The PDK used here is IHP SG13G2 with a modified .lib file: the timing, capacitance and power values were changed, while the .lef, .gds and wire RC files are unchanged. All results below are for the modified .lib, and differ from what the original PDK gives.

## src/rtl/stream2wb_pkg.sv

```systemverilog
// Shared constants for the byte-stream to Wishbone burst engine.
package stream2wb_pkg;

    // Command opcodes carried in rx byte [7:5]; 3'b111 is decoded as a NOP
    localparam logic [2:0] OP_NOP       = 3'b000;
    localparam logic [2:0] OP_SET_ADDR  = 3'b001;
    localparam logic [2:0] OP_SET_AUX   = 3'b010;
    localparam logic [2:0] OP_WRITE     = 3'b011;
    localparam logic [2:0] OP_WRITE_INC = 3'b100;
    localparam logic [2:0] OP_READ      = 3'b101;
    localparam logic [2:0] OP_READ_INC  = 3'b110;

    // Bit positions inside the status byte
    localparam int ST_BIT_TO  = 0;
    localparam int ST_BIT_SEL = 1;

    // FSM state encoding
    localparam logic [2:0] S_CMD        = 3'd0;
    localparam logic [2:0] S_ARG        = 3'd1;
    localparam logic [2:0] S_WR_COLLECT = 3'd2;
    localparam logic [2:0] S_WB_CYCLE   = 3'd3;
    localparam logic [2:0] S_RD_SEND    = 3'd4;
    localparam logic [2:0] S_STATUS     = 3'd5;

    // Number of top address bits used as slave select (at least one)
    function automatic int calc_sw(input int n);
        if (n <= 2) return 1;
        return $clog2(n);
    endfunction

endpackage

```

## src/rtl/stream2wb_wbm.sv

```systemverilog
// Wishbone master for a single word access: slave decode, ack/timeout
// handling and read-data mux. Held active by start for the whole access.
module stream2wb_wbm
    import stream2wb_pkg::*;
#(
    parameter int WB_N    = 3,
    parameter int DW      = 32,
    parameter int AW      = 16,
    parameter int TIMEOUT = 255
) (
    input  logic               clk,
    input  logic               rst_n,
    input  logic               start,
    input  logic               we,
    input  logic [AW-1:0]      addr,
    input  logic [DW-1:0]      wdata,
    output logic               done,
    output logic [DW-1:0]      rdata,
    output logic               err_to,
    output logic               err_sel,
    output logic [WB_N-1:0]    wb_cyc,
    output logic               wb_we,
    output logic [AW-1:0]      wb_addr,
    output logic [DW-1:0]      wb_wdata,
    input  logic [DW*WB_N-1:0] wb_rdata,
    input  logic [WB_N-1:0]    wb_ack
);

    localparam int SW = calc_sw(WB_N);
    localparam int TW = (TIMEOUT > 1) ? $clog2(TIMEOUT + 1) : 1;
    localparam logic [TW-1:0] TO_LOAD = TW'((TIMEOUT > 0) ? TIMEOUT - 1 : 0);

    logic [SW-1:0] sel;
    logic          sel_ok;
    logic          ack_hit;
    logic          to_hit;
    logic [DW-1:0] rd_mux;
    logic [TW-1:0] to_cnt;

    assign sel      = addr[AW-1 -: SW];
    assign sel_ok   = ({1'b0, sel} < (SW+1)'(WB_N));
    assign wb_we    = start & we;
    assign wb_addr  = addr;
    assign wb_wdata = wdata;

    // One-hot cyc for the addressed slave; only its ack and data are seen
    always_comb begin
        wb_cyc  = '0;
        ack_hit = 1'b0;
        rd_mux  = '0;
        for (int i = 0; i < WB_N; i++) begin
            if (sel == SW'(i)) begin
                wb_cyc[i] = start;
                ack_hit   = wb_ack[i];
                rd_mux    = wb_rdata[i*DW +: DW];
            end
        end
    end

    // An ack arriving on the last allowed cycle wins over the timeout
    assign to_hit  = (TIMEOUT != 0) && start && sel_ok && !ack_hit && (to_cnt == '0);
    assign err_to  = to_hit;
    assign err_sel = start && !sel_ok;
    assign done    = start && (!sel_ok || ack_hit || to_hit);
    assign rdata   = (start && ack_hit) ? rd_mux : '0;

    // Timeout down-counter, reloaded whenever no access is in flight
    always_ff @(posedge clk or negedge rst_n) begin
        if (!rst_n)                to_cnt <= TO_LOAD;
        else if (!start || done)   to_cnt <= TO_LOAD;
        else                       to_cnt <= to_cnt - TW'(1);
    end

endmodule

```

## src/rtl/stream2wb_burst.sv

```systemverilog
// Byte-stream command engine driving up to WB_N Wishbone slaves plus an aux CSR.
//
// state        | meaning
// CMD          | wait for a command byte
// ARG          | shift in SET_ADDR / SET_AUX argument bytes
// WR_COLLECT   | gather one write word, MSB first
// WB_CYCLE     | one Wishbone access in flight
// RD_SEND      | stream the read word out, MSB first
// STATUS       | emit the status byte with tx_last
module stream2wb_burst
    import stream2wb_pkg::*;
#(
    parameter int WB_N    = 3,
    parameter int DW      = 32,
    parameter int AW      = 16,
    parameter int TIMEOUT = 255
) (
    input  logic               clk,
    input  logic               rst_n,
    input  logic [7:0]         rx_data,
    input  logic               rx_valid,
    output logic               rx_ready,
    output logic [7:0]         tx_data,
    output logic               tx_last,
    output logic               tx_valid,
    input  logic               tx_ready,
    output logic [DW-1:0]      wb_wdata,
    input  logic [DW*WB_N-1:0] wb_rdata,
    output logic [AW-1:0]      wb_addr,
    output logic               wb_we,
    output logic [WB_N-1:0]    wb_cyc,
    input  logic [WB_N-1:0]    wb_ack,
    output logic [31:0]        aux_csr
);

    localparam int BPW  = DW / 8;
    localparam int ABY  = AW / 8;
    localparam int ARGW = (AW > 32) ? AW : 32;

    logic [2:0]      state;
    logic            run;
    logic [2:0]      op;
    logic            arg_aux;
    logic [4:0]      len_cnt;
    logic [7:0]      byte_cnt;
    logic [AW-1:0]   addr;
    logic [DW-1:0]   wdata;
    logic [DW-1:0]   rshift;
    logic [31:0]     aux;
    logic [ARGW-1:0] arg_sh;
    logic [1:0]      status;

    logic [ARGW+7:0] arg_cat;
    logic [DW+7:0]   w_cat;
    logic [DW+7:0]   r_cat;
    logic            rx_fire;
    logic            tx_fire;
    logic            op_wr;
    logic            op_inc;
    logic            wbm_start;
    logic            wbm_done;
    logic            wbm_err_to;
    logic            wbm_err_sel;
    logic [DW-1:0]   wbm_rdata;

    assign arg_cat   = {arg_sh, rx_data};
    assign w_cat     = {wdata, rx_data};
    assign r_cat     = {rshift, 8'h00};
    assign op_wr     = (op == OP_WRITE) || (op == OP_WRITE_INC);
    assign op_inc    = (op == OP_WRITE_INC) || (op == OP_READ_INC);
    assign wbm_start = (state == S_WB_CYCLE);

    // run keeps rx_ready low while reset is asserted and for one cycle after
    assign rx_ready = run && ((state == S_CMD) || (state == S_ARG) || (state == S_WR_COLLECT));
    assign tx_valid = (state == S_RD_SEND) || (state == S_STATUS);
    assign tx_last  = (state == S_STATUS);
    assign tx_data  = (state == S_STATUS)
                    ? {6'b0, status[ST_BIT_SEL], status[ST_BIT_TO]}
                    : rshift[DW-1 -: 8];
    assign rx_fire  = rx_valid && rx_ready;
    assign tx_fire  = tx_valid && tx_ready;
    assign aux_csr  = aux;

    stream2wb_wbm #(
        .WB_N    (WB_N),
        .DW      (DW),
        .AW      (AW),
        .TIMEOUT (TIMEOUT)
    ) u_wbm (
        .clk      (clk),
        .rst_n    (rst_n),
        .start    (wbm_start),
        .we       (op_wr),
        .addr     (addr),
        .wdata    (wdata),
        .done     (wbm_done),
        .rdata    (wbm_rdata),
        .err_to   (wbm_err_to),
        .err_sel  (wbm_err_sel),
        .wb_cyc   (wb_cyc),
        .wb_we    (wb_we),
        .wb_addr  (wb_addr),
        .wb_wdata (wb_wdata),
        .wb_rdata (wb_rdata),
        .wb_ack   (wb_ack)
    );

    // Command sequencer: decode, argument/payload shifting, burst bookkeeping
    always_ff @(posedge clk or negedge rst_n) begin
        if (!rst_n) begin
            state    <= S_CMD;
            run      <= 1'b0;
            op       <= OP_NOP;
            arg_aux  <= 1'b0;
            len_cnt  <= '0;
            byte_cnt <= '0;
            addr     <= '0;
            wdata    <= '0;
            rshift   <= '0;
            aux      <= '0;
            arg_sh   <= '0;
            status   <= '0;
        end else begin
            run <= 1'b1;
            case (state)
                S_CMD: if (rx_fire) begin
                    op      <= rx_data[7:5];
                    len_cnt <= rx_data[4:0];
                    case (rx_data[7:5])
                        OP_SET_ADDR: begin
                            arg_aux  <= 1'b0;
                            byte_cnt <= 8'(ABY - 1);
                            state    <= S_ARG;
                        end
                        OP_SET_AUX: begin
                            arg_aux  <= 1'b1;
                            byte_cnt <= 8'd3;
                            state    <= S_ARG;
                        end
                        OP_WRITE, OP_WRITE_INC: begin
                            status   <= '0;
                            byte_cnt <= 8'(BPW - 1);
                            state    <= S_WR_COLLECT;
                        end
                        OP_READ, OP_READ_INC: begin
                            status <= '0;
                            state  <= S_WB_CYCLE;
                        end
                        default: state <= S_CMD;
                    endcase
                end
                S_ARG: if (rx_fire) begin
                    arg_sh <= arg_cat[ARGW-1:0];
                    if (byte_cnt == '0) begin
                        if (arg_aux) aux  <= arg_cat[31:0];
                        else         addr <= arg_cat[AW-1:0];
                        state <= S_CMD;
                    end else begin
                        byte_cnt <= byte_cnt - 8'd1;
                    end
                end
                S_WR_COLLECT: if (rx_fire) begin
                    wdata <= w_cat[DW-1:0];
                    if (byte_cnt == '0) state <= S_WB_CYCLE;
                    else                byte_cnt <= byte_cnt - 8'd1;
                end
                S_WB_CYCLE: if (wbm_done) begin
                    status[ST_BIT_TO]  <= status[ST_BIT_TO]  | wbm_err_to;
                    status[ST_BIT_SEL] <= status[ST_BIT_SEL] | wbm_err_sel;
                    if (op_inc) addr <= addr + AW'(1);
                    byte_cnt <= 8'(BPW - 1);
                    if (op_wr) begin
                        if (len_cnt == '0) begin
                            state <= S_STATUS;
                        end else begin
                            len_cnt <= len_cnt - 5'd1;
                            state   <= S_WR_COLLECT;
                        end
                    end else begin
                        rshift <= wbm_rdata;
                        state  <= S_RD_SEND;
                    end
                end
                S_RD_SEND: if (tx_fire) begin
                    rshift <= r_cat[DW-1:0];
                    if (byte_cnt != '0) begin
                        byte_cnt <= byte_cnt - 8'd1;
                    end else if (len_cnt == '0) begin
                        state <= S_STATUS;
                    end else begin
                        len_cnt <= len_cnt - 5'd1;
                        state   <= S_WB_CYCLE;
                    end
                end
                S_STATUS: if (tx_fire) state <= S_CMD;
                default: state <= S_CMD;
            endcase
        end
    end

endmodule

```

## config.mk

```make
export PLATFORM = ihp-sg13g2
export DESIGN_NAME = stream2wb_burst
export DESIGN_NICKNAME = d
export VERILOG_FILES = /design/src/rtl/stream2wb_pkg.sv /design/src/rtl/stream2wb_wbm.sv /design/src/rtl/stream2wb_burst.sv
export SDC_FILE = /design/constraint.sdc
export NUM_CORES = 1
export LEC_CHECK = 0
export BUFFER_PORTS_ARGS = -buffer_cell sg13g2_buf_2
export CAP_MARGIN = 10
export CORE_ASPECT_RATIO = 2
export CORE_UTILIZATION = 37
export DETAILED_ROUTE_END_ITERATION = 16
export GPL_ROUTABILITY_DRIVEN = 0
export HOLD_SLACK_MARGIN = 0.02
export LIB_FILES = /design/modified/sg13g2_stdcell_typ_1p20V_25C.lib
export SLEW_MARGIN = 20
export SYNTH_ARGS = -nofsm -noshare
export SYNTH_HDL_FRONTEND = slang
export SYNTH_SLANG_ARGS = --single-unit
```

## constraint.sdc

```tcl
create_clock -name clk -period 2.7 [get_ports clk]
set_input_delay 0 -clock clk [delete_from_list [all_inputs] [get_ports clk]]
set_output_delay 0 -clock clk [all_outputs]
set_load 0.01 [all_outputs]
```

## ihp-sg13g2_excerpts/config.mk

```make
# From ihp-sg13g2/config.mk (excerpt)
# The design's config.mk overrides what is set with ?=.
export DONT_USE_CELLS += \
sg13g2_lgcp_1 \
sg13g2_sighold \
sg13g2_slgcp_1 \
sg13g2_dfrbp_2
export MIN_ROUTING_LAYER    ?= Metal2
export MAX_ROUTING_LAYER    ?= Metal5
```

## ihp-sg13g2_excerpts/tech.lef

```lef
# From ihp-sg13g2/lef/sg13g2_tech.lef (excerpt)
LAYER Metal2
  TYPE ROUTING ;
  DIRECTION VERTICAL ;
  PITCH 0.48 ;
  WIDTH 0.20 ;
END Metal2
LAYER Metal3
  TYPE ROUTING ;
  DIRECTION HORIZONTAL ;
  PITCH 0.42 ;
  WIDTH 0.20 ;
END Metal3
LAYER Metal4
  TYPE ROUTING ;
  DIRECTION VERTICAL ;
  PITCH 0.48 ;
  WIDTH 0.20 ;
END Metal4
LAYER Metal5
  TYPE ROUTING ;
  DIRECTION HORIZONTAL ;
  PITCH 0.42 ;
  WIDTH 0.20 ;
END Metal5
# From ihp-sg13g2/lef/sg13g2_stdcell.lef (excerpt)
SITE CoreSite
  CLASS CORE ;
  SIZE 0.48 BY 3.78 ;
END CoreSite
```

## ihp-sg13g2_excerpts/setRC.tcl

```tcl
# From ihp-sg13g2/setRC.tcl (excerpt)
# Resistance in kohm and capacitance in pF, per um of wire. Final timing uses extracted values instead.
set_layer_rc -layer Metal2 -resistance 2.53519E-03 -capacitance 1.69121E-04
set_layer_rc -layer Metal3 -resistance 1.54329E-03 -capacitance 1.82832E-04
set_layer_rc -layer Metal4 -resistance 6.31424E-04 -capacitance 1.66454E-04
set_layer_rc -layer Metal5 -resistance 6.84051E-04 -capacitance 8.57431E-05
set_wire_rc -signal -resistance 2.07259E-03 -capacitance 1.73072E-04
set_wire_rc -clock -resistance 2.48603E-03 -capacitance 1.44812E-04
```

## ihp-sg13g2_excerpts/modified/cells.lib

```liberty
/* modified .lib (not the original values) */
/* Excerpt of the modified library that the flow read. It holds, for a selection of cell families,
   the type with the most total area after synthesis (run 1). It also covers part of the worst setup
   path after synthesis (run 1). Delay tables are given for some arcs of that path, cut to the rows
   and columns near its slews and loads. Where several tables fit an arc's edges, the slowest sets
   its delay; tables that set no delay on this path are left out. The other tables are samples, cut
   to their first index points. Other cells, attributes and tables are omitted. */
/* /design/modified/sg13g2_stdcell_typ_1p20V_25C.lib (modified) */
library (sg13g2_stdcell_typ_1p20V_25C) {
  delay_model : table_lookup;
  capacitive_load_unit (1,pf);
  leakage_power_unit : "1pW";
  time_unit : "1ns";
  voltage_unit : "1V";
  nom_voltage : 1.2;
  power_lut_template (POWER_7x7ds1) {
    variable_1 : input_transition_time;
    variable_2 : total_output_net_capacitance;
  }
  lu_table_template (TIMING_DELAY_7x7ds1) {
    variable_1 : input_net_transition;
    variable_2 : total_output_net_capacitance;
  }
  power_lut_template (passive_POWER_7x1ds1) {
    variable_1 : input_transition_time;
  }
  cell (sg13g2_a21oi_1) {
    area : 9.072;
    cell_leakage_power : 119.056;
    pin (Y) {
      direction : "output";
      function : "!((A1*A2)+B1)";
      internal_power () {
        related_pin : "B1";
        rise_power (POWER_7x7ds1) {
          index_1 ("0.0186, 0.0966, 0.174");
          index_2 ("0.001, 0.0234");
          values ( \
            "0.00180792, 0.00216864", \
            "0.00176, 0.00196801", \
            "0.00188415, 0.00190629" \
          );
        }
      }
    }
    pin (A1) {
      direction : "input";
      capacitance : 0.00277281;
    }
    pin (A2) {
      direction : "input";
      capacitance : 0.00280553;
    }
    pin (B1) {
      direction : "input";
      capacitance : 0.00264803;
    }
  }
  cell (sg13g2_a21oi_2) {
    area : 14.5152;
    pin (Y) {
      direction : "output";
      function : "!((A1*A2)+B1)";
      timing () {
        related_pin : "A2";
        timing_sense : negative_unate;
        timing_type : combinational;
        cell_rise (TIMING_DELAY_7x7ds1) {
          index_1 ("0.0186, 0.0966");
          index_2 ("0.001, 0.0468");
          values ( \
            "0.0647642, 0.235868", \
            "0.0997567, 0.277947" \
          );
        }
      }
    }
    pin (A1) {
      direction : "input";
      capacitance : 0.005348;
    }
    pin (A2) {
      direction : "input";
      capacitance : 0.00559386;
    }
    pin (B1) {
      direction : "input";
      capacitance : 0.0051889;
    }
  }
  cell (sg13g2_and2_1) {
    area : 9.072;
    cell_leakage_power : 170.636;
    pin (X) {
      direction : "output";
      function : "(A*B)";
      timing () {
        related_pin : "A";
        timing_sense : positive_unate;
        timing_type : combinational;
        cell_rise (TIMING_DELAY_7x7ds1) {
          index_1 ("0.0186, 0.0966, 0.174");
          index_2 ("0.001, 0.0234, 0.039");
          values ( \
            "0.0616567, 0.125626, 0.16627", \
            "0.0915931, 0.156468, 0.197041", \
            "0.111238, 0.176881, 0.217665" \
          );
        }
      }
    }
    pin (A) {
      direction : "input";
      capacitance : 0.00213575;
    }
    pin (B) {
      direction : "input";
      capacitance : 0.00213034;
    }
  }
  cell (sg13g2_buf_8) {
    area : 23.5872;
    cell_leakage_power : 644.202;
    pin (X) {
      direction : "output";
      function : "A";
      timing () {
        related_pin : "A";
        timing_sense : positive_unate;
        timing_type : combinational;
        cell_rise (TIMING_DELAY_7x7ds1) {
          index_1 ("0.0186, 0.0966, 0.174");
          index_2 ("0.001, 0.1872");
          values ( \
            "0.0759837, 0.175047", \
            "0.127403, 0.228065", \
            "0.160855, 0.264188" \
          );
        }
      }
    }
    pin (A) {
      direction : "input";
      capacitance : 0.00899407;
    }
  }
  cell (sg13g2_dfrbpq_1) {
    area : 48.9888;
    cell_leakage_power : 382.887;
    pin (Q) {
      direction : "output";
      function : "IQ";
      timing () {
        related_pin : "CLK";
        timing_sense : non_unate;
        timing_type : rising_edge;
        cell_fall (TIMING_DELAY_7x7ds1) {
          index_1 ("0.0186, 0.0966, 0.174");
          index_2 ("0.001, 0.0234");
          values ( \
            "0.124971, 0.169386", \
            "0.155434, 0.199951", \
            "0.175913, 0.220407" \
          );
        }
      }
    }
    pin (CLK) {
      direction : "input";
      capacitance : 0.00240962;
      internal_power () {
        rise_power (passive_POWER_7x1ds1) {
          index_1 ("0.0186, 0.0966, 0.174");
          values ( \
            "0.0104945, 0.0101275, 0.0101526" \
          );
        }
      }
    }
    pin (D) {
      direction : "input";
      capacitance : 0.00123507;
    }
    pin (RESET_B) {
      direction : "input";
      capacitance : 0.00442539;
    }
    ff (IQ,IQN) {
      clear : "RESET_B'";
      clocked_on : "CLK";
      next_state : "D";
    }
  }
  cell (sg13g2_inv_1) {
    area : 5.4432;
    cell_leakage_power : 39.692;
    pin (Y) {
      direction : "output";
      function : "!(A)";
      timing () {
        related_pin : "A";
        timing_sense : negative_unate;
        timing_type : combinational;
        cell_rise (TIMING_DELAY_7x7ds1) {
          index_1 ("0.0186, 0.0966, 0.174");
          index_2 ("0.001, 0.0234");
          values ( \
            "0.0199478, 0.08235", \
            "0.0386384, 0.123558", \
            "0.0479755, 0.156199" \
          );
        }
      }
    }
    pin (A) {
      direction : "input";
      capacitance : 0.0028101;
    }
  }
  cell (sg13g2_mux2_1) {
    area : 18.144;
    cell_leakage_power : 197.071;
    pin (X) {
      direction : "output";
      function : "(!S*A0)+(S*A1)";
      timing () {
        related_pin : "A0";
        timing_sense : positive_unate;
        timing_type : combinational;
        cell_rise (TIMING_DELAY_7x7ds1) {
          index_1 ("0.0186, 0.0966");
          index_2 ("0.001, 0.0234, 0.039");
          values ( \
            "0.0699862, 0.132546, 0.171869", \
            "0.101446, 0.1643, 0.203709" \
          );
        }
      }
      internal_power () {
        related_pin : "S";
        rise_power (POWER_7x7ds1) {
          index_1 ("0.0186, 0.0966");
          index_2 ("0.001, 0.0234, 0.039");
          values ( \
            "0.00689835, 0.0071876, 0.0072085", \
            "0.00682893, 0.00710351, 0.0071479" \
          );
        }
      }
    }
    pin (A0) {
      direction : "input";
      capacitance : 0.00239127;
    }
    pin (A1) {
      direction : "input";
      capacitance : 0.00248076;
    }
    pin (S) {
      direction : "input";
      capacitance : 0.00434327;
    }
  }
  cell (sg13g2_nand2_1) {
    area : 7.2576;
    cell_leakage_power : 63.3716;
    pin (Y) {
      direction : "output";
      function : "!(A*B)";
    }
    pin (A) {
      direction : "input";
      capacitance : 0.00305909;
    }
    pin (B) {
      direction : "input";
      capacitance : 0.00315681;
    }
  }
  cell (sg13g2_nand3b_1) {
    area : 12.7008;
    pin (Y) {
      direction : "output";
      function : "!(!A_N*B*C)";
      timing () {
        related_pin : "A_N";
        timing_sense : positive_unate;
        timing_type : combinational;
        cell_fall (TIMING_DELAY_7x7ds1) {
          index_1 ("0.0186, 0.0966, 0.174");
          index_2 ("0.001, 0.0234");
          values ( \
            "0.0647259, 0.181948", \
            "0.0915526, 0.208791", \
            "0.108062, 0.225364" \
          );
        }
      }
    }
    pin (A_N) {
      direction : "input";
      capacitance : 0.00235591;
    }
    pin (B) {
      direction : "input";
      capacitance : 0.00315148;
    }
    pin (C) {
      direction : "input";
      capacitance : 0.00316923;
    }
  }
  cell (sg13g2_nor2_1) {
    area : 7.2576;
    cell_leakage_power : 89.5574;
    pin (Y) {
      direction : "output";
      function : "!(A+B)";
    }
    pin (A) {
      direction : "input";
      capacitance : 0.00337515;
    }
    pin (B) {
      direction : "input";
      capacitance : 0.00324016;
    }
  }
  cell (sg13g2_nor3_2) {
    area : 16.3296;
    pin (Y) {
      direction : "output";
      function : "!(A+B+C)";
      timing () {
        related_pin : "C";
        timing_sense : negative_unate;
        timing_type : combinational;
        cell_rise (TIMING_DELAY_7x7ds1) {
          index_1 ("0.0186, 0.0966, 0.174");
          index_2 ("0.001, 0.0468, 0.078");
          values ( \
            "0.04352, 0.238314, 0.367313", \
            "0.0653558, 0.265869, 0.395542", \
            "0.0787636, 0.294641, 0.424261" \
          );
        }
      }
    }
    pin (A) {
      direction : "input";
      capacitance : 0.00639326;
    }
    pin (B) {
      direction : "input";
      capacitance : 0.0063845;
    }
    pin (C) {
      direction : "input";
      capacitance : 0.00618475;
    }
  }
  cell (sg13g2_o21ai_1) {
    area : 9.072;
    cell_leakage_power : 132.972;
    pin (Y) {
      direction : "output";
      function : "!((A1+A2)*B1)";
      timing () {
        related_pin : "B1";
        timing_sense : negative_unate;
        timing_type : combinational;
        when : "(!A1 * A2)";
        cell_fall (TIMING_DELAY_7x7ds1) {
          index_1 ("0.0186, 0.0966");
          index_2 ("0.001, 0.0234, 0.039");
          values ( \
            "0.0338911, 0.139217, 0.21055", \
            "0.0569638, 0.183045, 0.255451" \
          );
        }
      }
    }
    pin (A1) {
      direction : "input";
      capacitance : 0.00266352;
    }
    pin (A2) {
      direction : "input";
      capacitance : 0.00263907;
    }
    pin (B1) {
      direction : "input";
      capacitance : 0.00253561;
    }
  }
  cell (sg13g2_or2_1) {
    area : 9.072;
    cell_leakage_power : 137.874;
    pin (X) {
      direction : "output";
      function : "(A+B)";
      timing () {
        related_pin : "A";
        timing_sense : positive_unate;
        timing_type : combinational;
        cell_rise (TIMING_DELAY_7x7ds1) {
          index_1 ("0.0186, 0.0966, 0.174");
          index_2 ("0.001, 0.0234");
          values ( \
            "0.05073, 0.110107", \
            "0.0841774, 0.144025", \
            "0.105747, 0.166378" \
          );
        }
      }
    }
    pin (A) {
      direction : "input";
      capacitance : 0.00234531;
    }
    pin (B) {
      direction : "input";
      capacitance : 0.00218226;
    }
  }
  cell (sg13g2_tiehi) {
    area : 7.2576;
    cell_leakage_power : 39.4849;
    pin (L_HI) {
      direction : "output";
      function : "1";
    }
  }
  cell (sg13g2_xor2_1) {
    area : 14.5152;
    cell_leakage_power : 103.498;
    pin (X) {
      direction : "output";
      function : "(A^B)";
      timing () {
        related_pin : "A";
        timing_sense : non_unate;
        timing_type : combinational;
        cell_rise (TIMING_DELAY_7x7ds1) {
          index_1 ("0.0186, 0.0966");
          index_2 ("0.001, 0.0234, 0.039");
          values ( \
            "0.0534408, 0.173507, 0.25574", \
            "0.079479, 0.203628, 0.286129" \
          );
        }
      }
    }
    pin (A) {
      direction : "input";
      capacitance : 0.00476857;
    }
    pin (B) {
      direction : "input";
      capacitance : 0.00426256;
    }
  }
}
```

The following results are with the modified .lib, not the original.
* Yosys cells after proc, flatten, opt, wreduce, memory -nomap -nowiden
Cells that the tools add are included.
** Storage, ports and cells
- Register bits after elaboration :: 167
- Input bits :: 111
- Output and inout port bits :: 95
- Logic and storage cells :: 160
** Cells by class
- Add/subtract/negate cells :: 4
- $lt $le $gt $ge :: 1
- Equality and inequality tests :: 34
- Mux-type cells :: 56
- Bitwise gates (word level) :: 3
- Reductions and logical operators :: 49
** Operators by type and width (count)
- 32-bit two-way mux :: 7
- 16-bit two-way mux :: 5
- 8-bit two-way mux :: 8
- 32-bit one-hot mux with 2 select lines :: 1
- 3-bit two-way mux :: 12
- 16-bit one-hot mux with 2 select lines :: 1
- 8-bit one-hot mux with 4 select lines :: 1
- 5-bit two-way mux :: 6
- 2-bit != test, second input constant :: 12
- 3-bit equality test, second input constant :: 7
- 3-bit one-hot mux with 6 select lines :: 1
- 16-bit by 1-bit adder with 16-bit output, second input constant :: 1
- 8-bit zero test :: 2
- 8-bit one-hot mux with 2 select lines :: 1
- 8-bit by 1-bit subtractor with 8-bit output, second input constant :: 2
- 3-bit by 2-bit equality test with 1-bit output, second input constant :: 5
- 5-bit one-hot mux with 3 select lines :: 1
- 4-bit AND reduction :: 3
- 6-bit AND reduction :: 2
- 2-bit by 1-bit != test with 1-bit output, second input constant :: 5
- 1-bit logical AND :: 9
- 9-bit AND reduction :: 1
- 1-bit logical OR :: 8
- 8-bit AND reduction :: 1
- 26 further kinds :: 45

* Depth between registers and ports, before layout
Gate-level depths: netlist (run 1).
- Depth in word-level cells :: 11
- Gate-level depth with buffers :: 11
- Gate-level depth less buffers :: 6

* Modules after synthesis
A second synthesis (run 1) with hierarchy kept.
** Unflattened totals
- Cells, all modules :: 848
- Area total of the unflattened synthesis :: 16170.0 sq um
** Modules (own cells, without submodules)
- stream2wb_burst :: times used 1, cells an instance 637, area an instance 13444.2 sq um, sequential area each 7789.2 sq um
- stream2wb_wbm :: times used 1, cells an instance 211, area an instance 2725.8 sq um, sequential area each 391.9 sq um

* Worst setup path before layout (run 1)
No wires, ideal clock.
- Path type :: register to register
- Start point :: register state[2]
- End point :: register addr[10]
- Library setup time :: 107 ps
- Data arrival time :: 1254 ps
- Data required time :: 2593 ps
- Setup slack :: 1338 ps
- Cell stages (with the launch flop) :: 12
- Buffers on the path :: 5
- Period minus slack after synthesis :: 1362 ps
- Cell sequence :: dfrbpq_1 -> buf_8 -> nand3b_1 -> buf_4 -> nor3_2 -> buf_8 -> nand3b_1 -> a21oi_2 -> buf_8 -> buf_16 -> o21ai_1 -> a22oi_1
** Between the ends
- Longest elaborated chain between the ends :: 8
- Elaborated cells on any way between the ends :: 21
- Those cells by class :: eq/ne: 8; mux: 1; reduce/logical: 12
** RTL lines
- start: declaration :: RTL line stream2wb_burst.sv:40 : logic [2:0] state;
- start signal: assignment :: RTL line stream2wb_burst.sv:111 : state <= S_CMD;
- start signal: assignment :: RTL line stream2wb_burst.sv:133 : state <= S_ARG;
- start signal: assignment :: RTL line stream2wb_burst.sv:138 : state <= S_ARG;
- 3-bit by 2-bit equality test with 1-bit output :: RTL line stream2wb_burst.sv:71, stream2wb_burst.sv:125
- 1-bit logical AND (3 in a row) :: RTL line stream2wb_wbm.sv:61 : assign to_hit = (TIMEOUT != 0) && start && sel_ok && !ack_hit && (to_cnt == '0);
- 1-bit logical OR :: RTL line stream2wb_wbm.sv:64 : assign done = start && (!sel_ok || ack_hit || to_hit);
- 1-bit logical AND :: RTL line stream2wb_wbm.sv:64
- 2-bit != test (no source line)
- 6-bit AND reduction (no source line)
- end signal: assignment :: RTL line stream2wb_burst.sv:156 : else addr <= arg_cat[AW-1:0];
- end signal: assignment :: RTL line stream2wb_burst.sv:170 : if (op_inc) addr <= addr + AW'(1);
- end: declaration :: RTL line stream2wb_burst.sv:46 : logic [AW-1:0] addr;
Parallel ways exist; a longest one is shown, timed or not.
A chain may end at the register's enable or synchronous reset.

* Final worst setup path (run 1)
- Start point :: register addr[15]
- End point :: register rshift[19]
** Between the ends
- Longest elaborated chain between the ends :: 11
- Elaborated cells on any way between the ends :: 25
- Those cells by class :: order compare: 1; eq/ne: 3; mux: 10; reduce/logical: 11
** RTL lines
- 2-bit zero test :: RTL line stream2wb_wbm.sv:52 : if (sel == SW'(i)) begin
- 1-bit two-way mux (3 in a row) :: RTL line stream2wb_wbm.sv:52
- 1-bit zero test :: RTL line stream2wb_wbm.sv:61
- 1-bit logical AND (2 in a row) :: RTL line stream2wb_wbm.sv:61
- 1-bit logical OR :: RTL line stream2wb_wbm.sv:64
- 1-bit logical AND :: RTL line stream2wb_wbm.sv:64
- 2-bit != test (no source line)
- 4-bit AND reduction (no source line)
- end signal: assignment :: RTL line stream2wb_burst.sv:180 : rshift <= wbm_rdata;
- end signal: assignment :: RTL line stream2wb_burst.sv:185 : rshift <= r_cat[DW-1:0];
- end: declaration :: RTL line stream2wb_burst.sv:48 : logic [DW-1:0] rshift;
Parallel ways exist; a longest one is shown, timed or not. The select of a mux whose other input is x is not followed.

* Cells and area after synthesis (run 1), for the excerpt's cell types
** Cells by type
- dfrbpq_1 :: count 167, area of all instances 8181.1 sq um
- mux2_1 :: count 113, area of all instances 2050.3 sq um
- a21oi_1 :: count 79, area of all instances 716.7 sq um
- o21ai_1 :: count 73, area of all instances 662.3 sq um
- nor2_1 :: count 54, area of all instances 391.9 sq um
- nand2_1 :: count 48, area of all instances 348.4 sq um
- and2_1 :: count 35, area of all instances 317.5 sq um
- buf_8 :: count 11, area of all instances 259.5 sq um
- inv_1 :: count 18, area of all instances 98.0 sq um
- xor2_1 :: count 6, area of all instances 87.1 sq um
- or2_1 :: count 7, area of all instances 63.5 sq um
- nand3b_1 :: count 4, area of all instances 50.8 sq um
- nor3_2 :: count 3, area of all instances 49.0 sq um
- a21oi_2 :: count 1, area of all instances 14.5 sq um
- tiehi :: count 1, area of all instances 7.3 sq um
- other types (20) :: count 195, area of all instances 2001.4 sq um
- total :: count 815, area of all instances 15299.1 sq um

* Slew, load and delay along the worst setup path after synthesis (run 1)
No wires, ideal clock.
** Launch
- Path type :: register to register
- Launch clock arrival :: 0.0000 ns
** Arc by arc
- dfrbpq_1 :: pins CLK -> Q, edges rise -> fall, input transition 0.0000 ns, load 0.0088 pF, arc delay 0.1332 ns
- buf_8 :: pins A -> X, edges fall -> fall, input transition 0.0300 ns, load 0.0170 pF, arc delay 0.1008 ns
- nand3b_1 :: pins A_N -> Y, edges fall -> fall, input transition 0.0305 ns, load 0.0037 pF, arc delay 0.0830 ns
- buf_4 :: pins A -> X, edges fall -> fall, input transition 0.0511 ns, load 0.0215 pF, arc delay 0.1256 ns
- nor3_2 :: pins C -> Y, edges fall -> rise, input transition 0.0439 ns, load 0.0091 pF, arc delay 0.0856 ns
- buf_8 :: pins A -> X, edges rise -> rise, input transition 0.0905 ns, load 0.0289 pF, arc delay 0.1385 ns
- nand3b_1 :: pins C -> Y, edges rise -> fall, input transition 0.0422 ns, load 0.0055 pF, arc delay 0.0812 ns
- a21oi_2 :: pins A2 -> Y, edges fall -> rise, input transition 0.0698 ns, load 0.0091 pF, arc delay 0.1190 ns
- buf_8 :: pins A -> X, edges rise -> rise, input transition 0.0856 ns, load 0.0447 pF, arc delay 0.1437 ns
- buf_16 :: pins A -> X, edges rise -> rise, input transition 0.0519 ns, load 0.0268 pF, arc delay 0.1050 ns
- o21ai_1 :: pins B1 -> Y, edges rise -> fall, input transition 0.0302 ns, load 0.0027 pF, arc delay 0.0454 ns
- a22oi_1 :: pins B1 -> Y, edges fall -> rise, input transition 0.0569 ns, load 0.0012 pF, arc delay 0.0932 ns
** At the end point
- Data arrival time :: 1.2542 ns
- Data required time :: 2.5926 ns
- Setup slack :: 1.3384 ns

The following results are with the modified .lib, not the original.
==> results.md, run 1 <==
- The most used flip-flop cell after synthesis is sg13g2_dfrbpq_1.
- The top cell types in the final layout, fill and taps aside, are 211 x sg13g2_buf_2, 167 x sg13g2_dfrbpq_1, 113 x sg13g2_mux2_1.
- The count of buffers from port buffering is 205.
- The number of well taps is 0.
- The number of core rows is 75.
- The buffer type at the clock tree root is sg13g2_buf_16.
- The part of the Yosys area used for sequential elements is 53.5%.
- The total nets after synthesis is 926.
- Post-CTS repair changed the size of 0 cells.
- The flow ran to the end, but the final reports show violations.
- The initial antenna violation count came to 0.
- The number of hold buffers added after cts is 59.
- The library cell occupying the most area in the post-synthesis netlist is sg13g2_dfrbpq_1.
- The longest clock path from root to sink contains 3 buffers.
- The critical path goes through buf_1 -> nor2_2 -> buf_1 -> buf_2 -> buf_1 -> nand2_1 -> o21ai_1 -> dlygate4sd3_1 -> a22oi_1 -> a21oi_1.
- Once layout is done, the placed cells without fillers occupy 20400 µm².
- Leaving out fill and tap cells, the most frequent cell in the layout is sg13g2_buf_2.
- The critical path data required time is 3020 ps.
- On the critical path, the stage with the largest delay is an instance of sg13g2_dlygate4sd3_1.
- After synthesis, the cell types taking the most area are sg13g2_dfrbpq_1 53%, sg13g2_mux2_1 13%, sg13g2_a21oi_1 4.7%.
- The first routing iteration left 392 violations.
- The power density over cell area is 583 nW/µm².
- The final count of pins violating max slew is 0.
- After detailed placement, the design holds a cell count of 1055.
- For the final database, setup skew stands at 6.80 ps.
- The worst setup timing slack at the placement stage is 828 ps.
- The worst path arrival time is 2590 ps.
- The number of top-level pins is 206.
- Once the floorplan was initialized, standard cells occupied 37.6% of the core.
- For this run, the top clock speed supported by timing is 440 MHz.
- The die covers 57700 µm².
- The area of the multi-input gates is 6220 µm².
- The remaining max-slew budget at the tightest pin is 87.0%.
- The share of Yosys cell area claimed by the top area cell type is 53.5%.
- The via count of the first global-routing pass is 7317.
- The final layout contains 1276 nets.
- The H-tree level count is 5.
- The cell area that synthesis handed to floorplanning was 15300 µm².
- The number of inserted diodes is 0.
- The post-layout minimum cycle time is 2270 ps.
- Setup repair after global routing left no endpoint under its margin.
- The warning count from the yosys run is 1.
- In the final timing run, aggregate negative setup slack is 0 ps.
- Setup violations remaining at the end of the flow were counted as 0.
- The sequential standard cell area is 8180 µm².
- The type of the worst min-delay path is in -> reg.
- The max-fanout violation count is 1.
- The worst hold path begins at wb_rdata[42].
- Dividing the detail-routed wire length by the instance count gives 29.5 µm.
- For this design, the sink count on the clock tree is 167.
- Entering global routing, the biggest net connects 17 pins.
- Across the run, the number of max-cap violations was 0.
- Broken down by cell family, the worst path's largest delay share belongs to buffers and inverters.
- Once placement finished, the instance area stood at 17100 µm².
- The final HPWL from detailed placement is 26500 µm.
- The launching instance or port of the critical path is addr[15].
- The floorplan core area is 40700 µm².
- Of the cells placed in the final design, the portion with a size suffix greater than 1 is 22.9%.
- Summed over all cells, the static leakage comes to 1050 nW.
- The remaining routing DRC violations is 0.
- The final reports fail on fanout limit.
- VDD sags by at most 0.0134 V.
- The average footprint of a synthesized cell is 18.8 µm².
- The startpoint of the worst register-to-register path is addr[15].
- The post-route antenna net violation count is 0.
- The layout overhead on the synthesized area is 33.0%.
- The number of optimization iterations in the first detailed-route pass is 4.
- TritonCTS built the clock tree.
- After detailed routing, the total wire length is 34500 µm.
- The mean number of vias per cell is 6.11.
- The number of buffers added for setup after CTS is 0.
- The largest stage delay on the critical path is 540 ps.
- The slew at the pin with the worst max-slew slack is 326 ps.
- After filler insertion, the fill cell instance count of the layout stands at 2204.
- After clock tree synthesis, the clock-pin slew on the worst setup and hold paths is 30 ps.
- The most frequent cell on the critical path is sg13g2_buf_1.
- The first global-routing pass estimated 51700 µm of wire.
- The later pin in the worst-skew pair is clocked with a latency of 420 ps.
- Of all nets on the critical path, the largest fanout is 8.
- After global routing the overflow that remains totals 0.
- In this run, CTS created clock tree buffers numbering 49.
- The final critical-path setup slack is 426 ps.
- The filler-free cell count of the finished design is 1170.
- The synthesized design contains 167 register bits.
- The total count of hold-check failures in the final report came to 0.
- The count of cell types in the netlist is 35.
- The global-route usage over all layers is 7.93%.
- STA classifies the critical path endpoint as a register.
- Counting every instance in the synthesized netlist gives 815.
- The setup path with the least slack is of type reg -> reg.
- The y dimension of the die is 323 µm.
- Dividing the final minimum period by the clock period gives 84.2%.
- The routed layout has 7146 vias.
- The sum of buffers and inverters on the critical path is 5.
- The nature of the critical path startpoint is a register.
- Measured along the x axis, the die boundary spans 179 µm.
==> kinds of logic (layout without fill, tap and decap cells) <==
group           after synthesis  count (layout)  share of synthesized area (%)
xor+xnor                      8               8                          0.759
compound gates              209             209                           13.2
simple gates                232             232                           13.2
mux                         113             113                           13.4
other cells                   1               1                         0.0474
flops                       167             167                           53.5
buf+inv                      85             440                           5.86
==> synth_stat cells, drive strengths merged (3+ instances only) <==
| cell type | n |
|---|---|
| nand4 | 5 |
| nor2 | 57 |
| nand2 | 48 |
| a21o | 9 |
| nand3 | 22 |
| a21oi | 80 |
| o21ai | 73 |
| nand3b | 4 |
| nand2b | 16 |
| nor2b | 8 |
| buf | 66 |
| or2 | 7 |
| xor2 | 6 |
| or3 | 3 |
| and2 | 35 |
| and3 | 3 |
| mux2 | 113 |
| inv | 19 |
| a22oi | 46 |
| or4 | 4 |
| nor3 | 17 |
| dfrbpq | 167 |
==> cell type report <==
class,instances,area share (%)
flip-flops and latches,167,40.2
repair buffers,365,17.5
multi-input cells,562,30.5
tie cells,1,0.0357
inverters,19,0.517
clock buffers,56,11.2
==> metrics by stage <==
stage               total power [mW]  util, %  hold slack (ps)
finish                          11.9     50.0             36.0
global route                    12.4     50.0             36.6
CTS                             11.9     50.0             20.7
detailed placement              7.06     42.1              217
global placement                7.02     42.1              209
floorplan                       6.23        -             78.6
==> worst register-to-register path, delay by kind of cell, from the launching register on <==
kind / cells / stage delay [ps]
buf+inv: 5 / 1470
simple gates: 2 / 240
compound gates: 3 / 240
flops: 1 / 210
==> worst paths after layout <==
check                      slack [ps]  cells past startpoint         endpoint
max reg2reg                       430                     10       rshift[19]
min in group asynchronous         360                      2       rshift[29]
min                                40                      5       rshift[10]
min reg2reg                       220                      1  u_wbm.to_cnt[0]
max                               430                     10       rshift[19]
max in group asynchronous        1370                      5      aux_csr[19]
==> layer usage <==
metal   vias to the layer above  routed length, µm  track usage (%)
Metal1                     3717                  -                -
Metal2                     3272              19000             20.6
Metal3                      155              14400             11.8
Metal4                        2               1010            0.106
Metal5                        -                  2                0
==> sequential cells by signal, indices dropped and copies added (netlist names), 2 cells and up <==
signal        flops
len_cnt           5
u_wbm.to_cnt      8
arg_sh           24
op                3
wdata            32
addr             16
aux_csr          32
rshift           32
byte_cnt          8
status            2
state             3
==> where the power goes <==
group,switching (mW),total [mW],internal [mW]
registers,0.399,4.65,4.25
clock network,0.941,4.60,3.66
logic,1.24,2.62,1.38
Power figures use the tool's default switching activity.
==> run 2, diff against run 1 <==
Clock period 2.7 ns to 2.1 ns, I/O delays scaled along.
The following results are with the modified .lib, not the original.
==> results.md, run 2 (same netlist as run 1, synthesis figures left out) <==
- Once layout is complete, the utilization of the core stands at 50.5%.
- Leaving out fill and tap cells, the most frequent cell in the layout is sg13g2_buf_2.
- The remaining max-slew budget at the tightest pin is 83.2%.
- The sequential standard cell area is 8180 µm².
- The initial detailed-routing violation count is 423.
- The endpoint identified for the worst register-to-register timing path is rshift[17].
- The number of core rows is 75.
- The number of clock buffers added by TritonCTS is 49.
- The sum of negative setup slack is 0 ps.
- In this run the clock root is driven by a sg13g2_buf_16.
- Wire segments on Metal3 add up to 14600 µm in the final route.
- The leakage power figure is 1040 nW.
- The design draws 15.4 mW.
- The number of top-level pins is 206.
- The path type of the worst setup path is reg -> reg.
- The number of antenna diodes in the final layout is 0.
- The number of nets in the finished design is 1292.
- Once the floorplan was initialized, standard cells occupied 37.6% of the core.
- The worst setup path is captured at a register.
- Detailed routing inserted a total of 7224 vias.
- The sink of the worst hold path is arg_sh[3].
- The post-layout minimum cycle time is 2000 ps.
- The mean number of vias per cell is 6.09.
- The sum of buffers and inverters on the critical path is 4.
- The type of the worst min-delay path is in -> reg.
- The max-fanout violation count was 1.
- The worst-case hold slack is 54.6 ps.
- The maximum clock insertion buffer count is 3.
- The via count of the first global-routing pass was 7423.
- The global-route usage over all layers is 8.21%.
- The most frequent cell on the critical path is sg13g2_buf_1.
- Of all nets on the critical path, the largest fanout is 8.
- Measured along the x axis, the die boundary spans 179 µm.
- For this floorplan the total number of well-tap instances is 0.
- The worst register-to-register path begins at addr[15].
- The floorplan core area is 40700 µm².
- The wire length of the first global-routing pass is 53200 µm.
- The flow ran to the end, but the final reports show violations.
- The area of the multi-input gates is 6220 µm².
- Setup violations remaining at the end of the flow were counted as 0.
- The internal reg-to-reg setup slack is 100 ps.
- The routed design uses 1360 µm of Metal4 wire.
- After detailed routing, the average wire length per cell comes to 29.8 µm.
- After clock tree synthesis, the clock-pin slew on the worst setup and hold paths is 30 ps.
- Entering global routing, the biggest net connects 17 pins.
- At the pin with the least slew margin, the transition time is 420 ps.
- The peak supply drop is 0.0124 V.
- Among cell families on the critical path, the largest total delay comes from buffers and inverters.
- The H-tree generated during clock tree synthesis spans 5 levels.
- Along the worst hold path, the cell count comes to 4.
- Counting every sink on the clock net gives 167.
- The critical path data required time is 2420 ps.
- The wire length the detailed router placed on Metal2 is 19300 µm.
- The power density over cell area is 747 nW/µm².
- The signal on the critical path passes through buf_1 -> nor2_2 -> buf_1 -> buf_1 -> nand2_1 -> o21ai_1 -> dlygate4sd3_1 -> a22oi_1 -> a21oi_1.
- The final HPWL from detailed placement is 27000 µm.
- The total count of hold-check failures in the final report was 0.
- From bottom edge to top edge, the die measures 323 µm.
- Setup slack closes at 100 ps.
- The final count of pins violating max slew came to 0.
- The initial antenna violation count is 0.
- The remaining routing DRC violations is 0.
- The start point of the worst hold path is rx_valid.
- The floorplan step defined a die boundary enclosing 57700 µm².
- The layout overhead on the synthesized area is 34.4%.
- Static timing analysis puts the maximum clock frequency at 500 MHz.
- The worst setup timing slack at the placement stage is 321 ps.
- The cell with the largest stage delay on the worst path is sg13g2_dlygate4sd3_1.
- The clock skew after layout is 9.41 ps.
- Across the run, the number of max-cap violations was 0.
- For the worst flop-to-flop path, the logic depth is 9.
- The TritonCTS clock tree is built.
- Leaving out fill and tap cells, the most frequent cells in the layout are 214 x sg13g2_buf_2, 167 x sg13g2_dfrbpq_1, 113 x sg13g2_mux2_1.
- Setup repair after global routing left no endpoint under its margin.
- The checks that failed: fanout limit.
- The first detailed-routing pass ran for 4 iterations.
- The share of cells above drive strength 1 is 23.2%.
- The number of buffers added for setup after CTS is 0.
- The layout has 2233 filler cells.
- The detail route stage leaves a number of antenna-violating nets equal to 0.
- The topmost layer with routed signal wires is Metal4.
- The later-pin clock latency in the skew report is 420 ps.
- The routed wire length is 35300 µm.
- The nature of the critical path startpoint is a register.
- The residual overflow from global routing is 0.
- The count of buffers from port buffering is 205.
- Data arrives at the worst endpoint at 2320 ps.
- In this design, the stage delay of the slowest critical-path cell is 560 ps.
- The final period utilization is 95.2%.
[run 2: per-stage QoR]
step           cell area [µm²]  std cells
6_report                 20600       1186
5_1_grt                  20600       1186
4_1_cts                  20600       1186
3_5_place_dp             17300       1068
3_3_place_gp             17300       1068
2_1_floorplan            15300        815
[run 2: layer usage]
| layer | global-route usage (%) | vias up |
|---|---|---|
| Metal5 | 0 | - |
| Metal4 | 0.182 | 0 |
| Metal3 | 12.1 | 175 |
| Metal2 | 21.4 | 3302 |
| Metal1 | - | 3747 |
[run 2: final cells by class]
type,count,share of cell area [%]
Sequential cell,167,39.8
Multi-Input combinational cell,562,30.2
Timing Repair Buffer,381,18.4
Clock buffer,56,11.1
Inverter,19,0.512
Tie cell,1,0.0353
[run 2: worst register-to-register path, stage by stage, from the launching register on]
cell	delay [ps]
sg13g2_dfrbpq_1	190
sg13g2_buf_1	210
sg13g2_nor2_2	150
sg13g2_buf_1	290
sg13g2_buf_1	190
sg13g2_nand2_1	50
sg13g2_o21ai_1	50
sg13g2_dlygate4sd3_1	560
sg13g2_a22oi_1	100
sg13g2_a21oi_1	120
[run 2: worst max path at each step]
stage,startpoint,end,slack [ps],cells after the start
2_1_floorplan,state[2],addr[10],740,11
3_3_place_gp,state[2],addr[5],350,7
3_5_place_dp,state[2],addr[6],320,7
4_1_cts,addr[15],rshift[29],110,9
5_1_grt,addr[15],rshift[17],10,9
6_report,addr[15],rshift[17],100,9
[run 2: power breakdown]
part / switching (mW) / internal, mW
clock: 1.20 / 4.71
sequential: 0.527 / 5.46
combinational: 1.63 / 1.83
[run 2: what timing repair did]
item / in CTS / in global routing
hold buffers: 62 / 0
gates resized for setup: 0 / 2
hold endpoints to repair: 64 / 0
endpoints found under the setup margin: 0 / 3
==> run 3, diff against run 2 <==
Settings changed: MAX_ROUTING_LAYER set to Metal4.
The following results are with the modified .lib, not the original.
==> results.md, run 3 (same netlist as run 1, synthesis figures left out) <==
- The y dimension of the die is 323 µm.
- In the routed design, unresolved DRC markers number 0.
- The count of vias placed by the detailed router is 7261.
- The maximum clock insertion buffer count is 3.
- The final reports fail on fanout limit.
- The startpoint of the worst register-to-register path is addr[15].
- In this run the static leakage power is 1040 nW.
- Across the VDD grid, the largest voltage drop is 0.0124 V.
- The final count of pins violating max slew is 0.
- The clock reaches the later pin of the worst-skew pair after 430 ps.
- The critical path goes through buf_1 -> nor2_2 -> buf_1 -> buf_1 -> nand2_1 -> o21ai_1 -> dlygate4sd3_1 -> a22oi_1 -> a21oi_1.
- At the pin with the least slew margin, the transition time is 415 ps.
- The largest stage delay on the critical path is 580 ps.
- The depth of the most critical reg-to-reg path is 9.
- The layer flagged by global routing as most heavily used is Metal2.
- Summing all placed instances gives a cell area of 17300 µm².
- The routing usage on Metal2 is 21.4%.
- Setup slack on the critical path of the routed design comes to 64.1 ps.
- The via count of the first global-routing pass came to 7501.
- The post-layout minimum cycle time is 2040 ps.
- The count of final setup violators is 0.
- The top cell types in the final layout, fill and taps aside, are 214 x sg13g2_buf_2, 167 x sg13g2_dfrbpq_1, 113 x sg13g2_mux2_1.
- The H-tree was split into 5 levels.
- Of the cells placed in the final design, the portion with a size suffix greater than 1 is 23.2%.
- The sink of the worst hold path is arg_sh[3].
- The post-route antenna net violation count is 0.
- The number of violations of the max-capacitance limit is 0.
- Entering global routing, the biggest net connects 17 pins.
- For the final routed database, the setup TNS stands at 0 ps.
- The layout overhead on the synthesized area is 34.4%.
- Dividing the final minimum period by the clock period gives 96.9%.
- The sequential cells in the finished layout cover a total of 8180 µm².
- Data arrives at the worst endpoint at 2350 ps.
- The die covers 57700 µm².
- The setup path with the least slack is of type reg -> reg.
- The run finished, with violations left.
- For this run, the top clock speed supported by timing is 491 MHz.
- The internal reg-to-reg setup slack is 60 ps.
- The initial antenna violation count is 0.
- The Metal3 layer usage reported by global route is 12.1%.
- The clock transition at the registers of the reported paths is 30 ps.
- The remaining max-slew budget at the tightest pin is 83.4%.
- At the worst endpoint, the required time is 2420 ps.
- The type of the worst min-delay path is in -> reg.
- In this run the tool buffered the top-level ports with 205 buffer cells.
- Once detailed placement completed, the half-perimeter wirelength came to 27000 µm.
- The routed wire length is 35300 µm.
- Across the routed clock network, the largest skew measured is 11.9 ps.
- Once the clock tree was built, the setup fixing pass inserted 0 buffers.
- The routed wire length on Metal4 is 1460 µm.
- The destination of the worst register-to-register timing path is rshift[17].
- The finished layout cell area is 20600 µm².
- The total count of hold-check failures in the final report is 0.
- During tapcell insertion the tool placed 0 well taps.
- The floorplan step set the die width to 179 µm.
- Tracing the worst setup path back leads to its startpoint at addr[15].
- STA classifies the critical path startpoint as a register.
- Across every metal layer, demand over resource in global routing totals 11.3%.
- The worst setup timing slack at the placement stage is 321 ps.
- The number of top-level pins is 206.
- Using the TritonRoute via totals, the vias-per-cell ratio works out to 6.12.
- In the detailed route, the total length drawn on Metal3 is 14700 µm.
- The first detailed-routing pass ran for 4 iterations.
- The number of clock sinks is 167.
- The starting density of the core is 37.6%.
- The start point of the worst hold path is rx_valid.
- The number of nets in the finished design is 1292.
- TritonCTS built the clock tree.
- Of all nets on the critical path, the largest fanout is 8.
- The library cell used most frequently in the layout, excluding fill and tap cells, is sg13g2_buf_2.
- The number of buffers added by the clock tree synthesis step is 49.
- The number of inserted diodes is 0.
- The overall power after layout is 15.4 mW.
- The residual overflow from global routing is 0.
- The worst setup path is captured at a register.
- The initial detailed-routing violation count is 444.
- The area of the multi-input gates is 6220 µm².
- The first global-routing pass estimated 53300 µm of wire.
- The cell that appears most often on the critical path is sg13g2_buf_1.
- Counting instances, the worst hold path has a depth of 4.
- Dividing the detail-routed wire length by the instance count gives 29.7 µm.
- The Metal4 global-route usage is 0.235%.
- CTS placed an instance of sg13g2_buf_16 at the clock tree root.
- The power density over cell area is 747 nW/µm².
- The floorplan core area is 40700 µm².
- The cell with the largest stage delay on the worst path is sg13g2_dlygate4sd3_1.
- The max-fanout violation count was 1.
- The floorplan has 75 rows.
- Setup repair after global routing left no endpoint under its margin.
- The count of fill cells added during filler insertion is 2233.
- The wire length the detailed router placed on Metal2 is 19200 µm.
-- run 3: cell counts in the layout (fill, tap and decap cells not counted) --
No cell type changed its count.
-- run 3: where the power goes --
part	switching [mW]	total, mW	internal, mW
clock	1.20	5.91	4.71
combinational	1.63	3.46	1.83
sequential	0.527	5.99	5.46
-- run 3: worst max path at each step --
| stage | endpoint | slack, ps | cells after the start |
|---|---|---|---|
| detailed placement | addr[6] | 320 | 7 |
| floorplan | addr[10] | 740 | 11 |
| finish | rshift[17] | 60 | 9 |
| global placement | addr[5] | 350 | 7 |
| CTS | rshift[29] | 110 | 9 |
| global route | rshift[17] | 20 | 9 |
-- run 3: per-layer routing --
layer,up-vias,share of wire [%]
Metal5,-,0
Metal2,3309,54
Metal3,208,42
Metal1,3744,-
Metal4,0,4.1
-- run 3: worst max-delay path: cells and delay by family (launching register included) --
kind,cells,cell delay [ps]
DFF,1,190
AOI/OAI and AO/OA,3,280
buffers and inverters,4,1260
and+or+nand+nor,2,200
-- run 3: through the flow --
| stage | hold slack, ps | util [%] | std cells |
|---|---|---|---|
| final | 51.6 | 50.5 | 1186 |
| after global routing | 20.7 | 50.5 | 1186 |
| after CTS | 22.8 | 50.5 | 1186 |
| after detailed placement | 213 | 42.5 | 1068 |
| after global placement | 209 | 42.5 | 1068 |
| after floorplan | 78.6 | - | 815 |
-- run 3: cell type report --
type,count,area share (%)
tie cells,1,0.0353
repair buffers,381,18.4
clock buffers,56,11.1
inverters,19,0.512
multi-input cells,562,30.2
flip-flops and latches,167,39.8
-- run 3: timing repair --
| item | in CTS | in global routing |
|---|---|---|
| endpoints found under the hold margin | 64 | 0 |
| hold buffers | 62 | 0 |
| resized for setup | 0 | 2 |
| setup endpoints to repair | 0 | 3 |
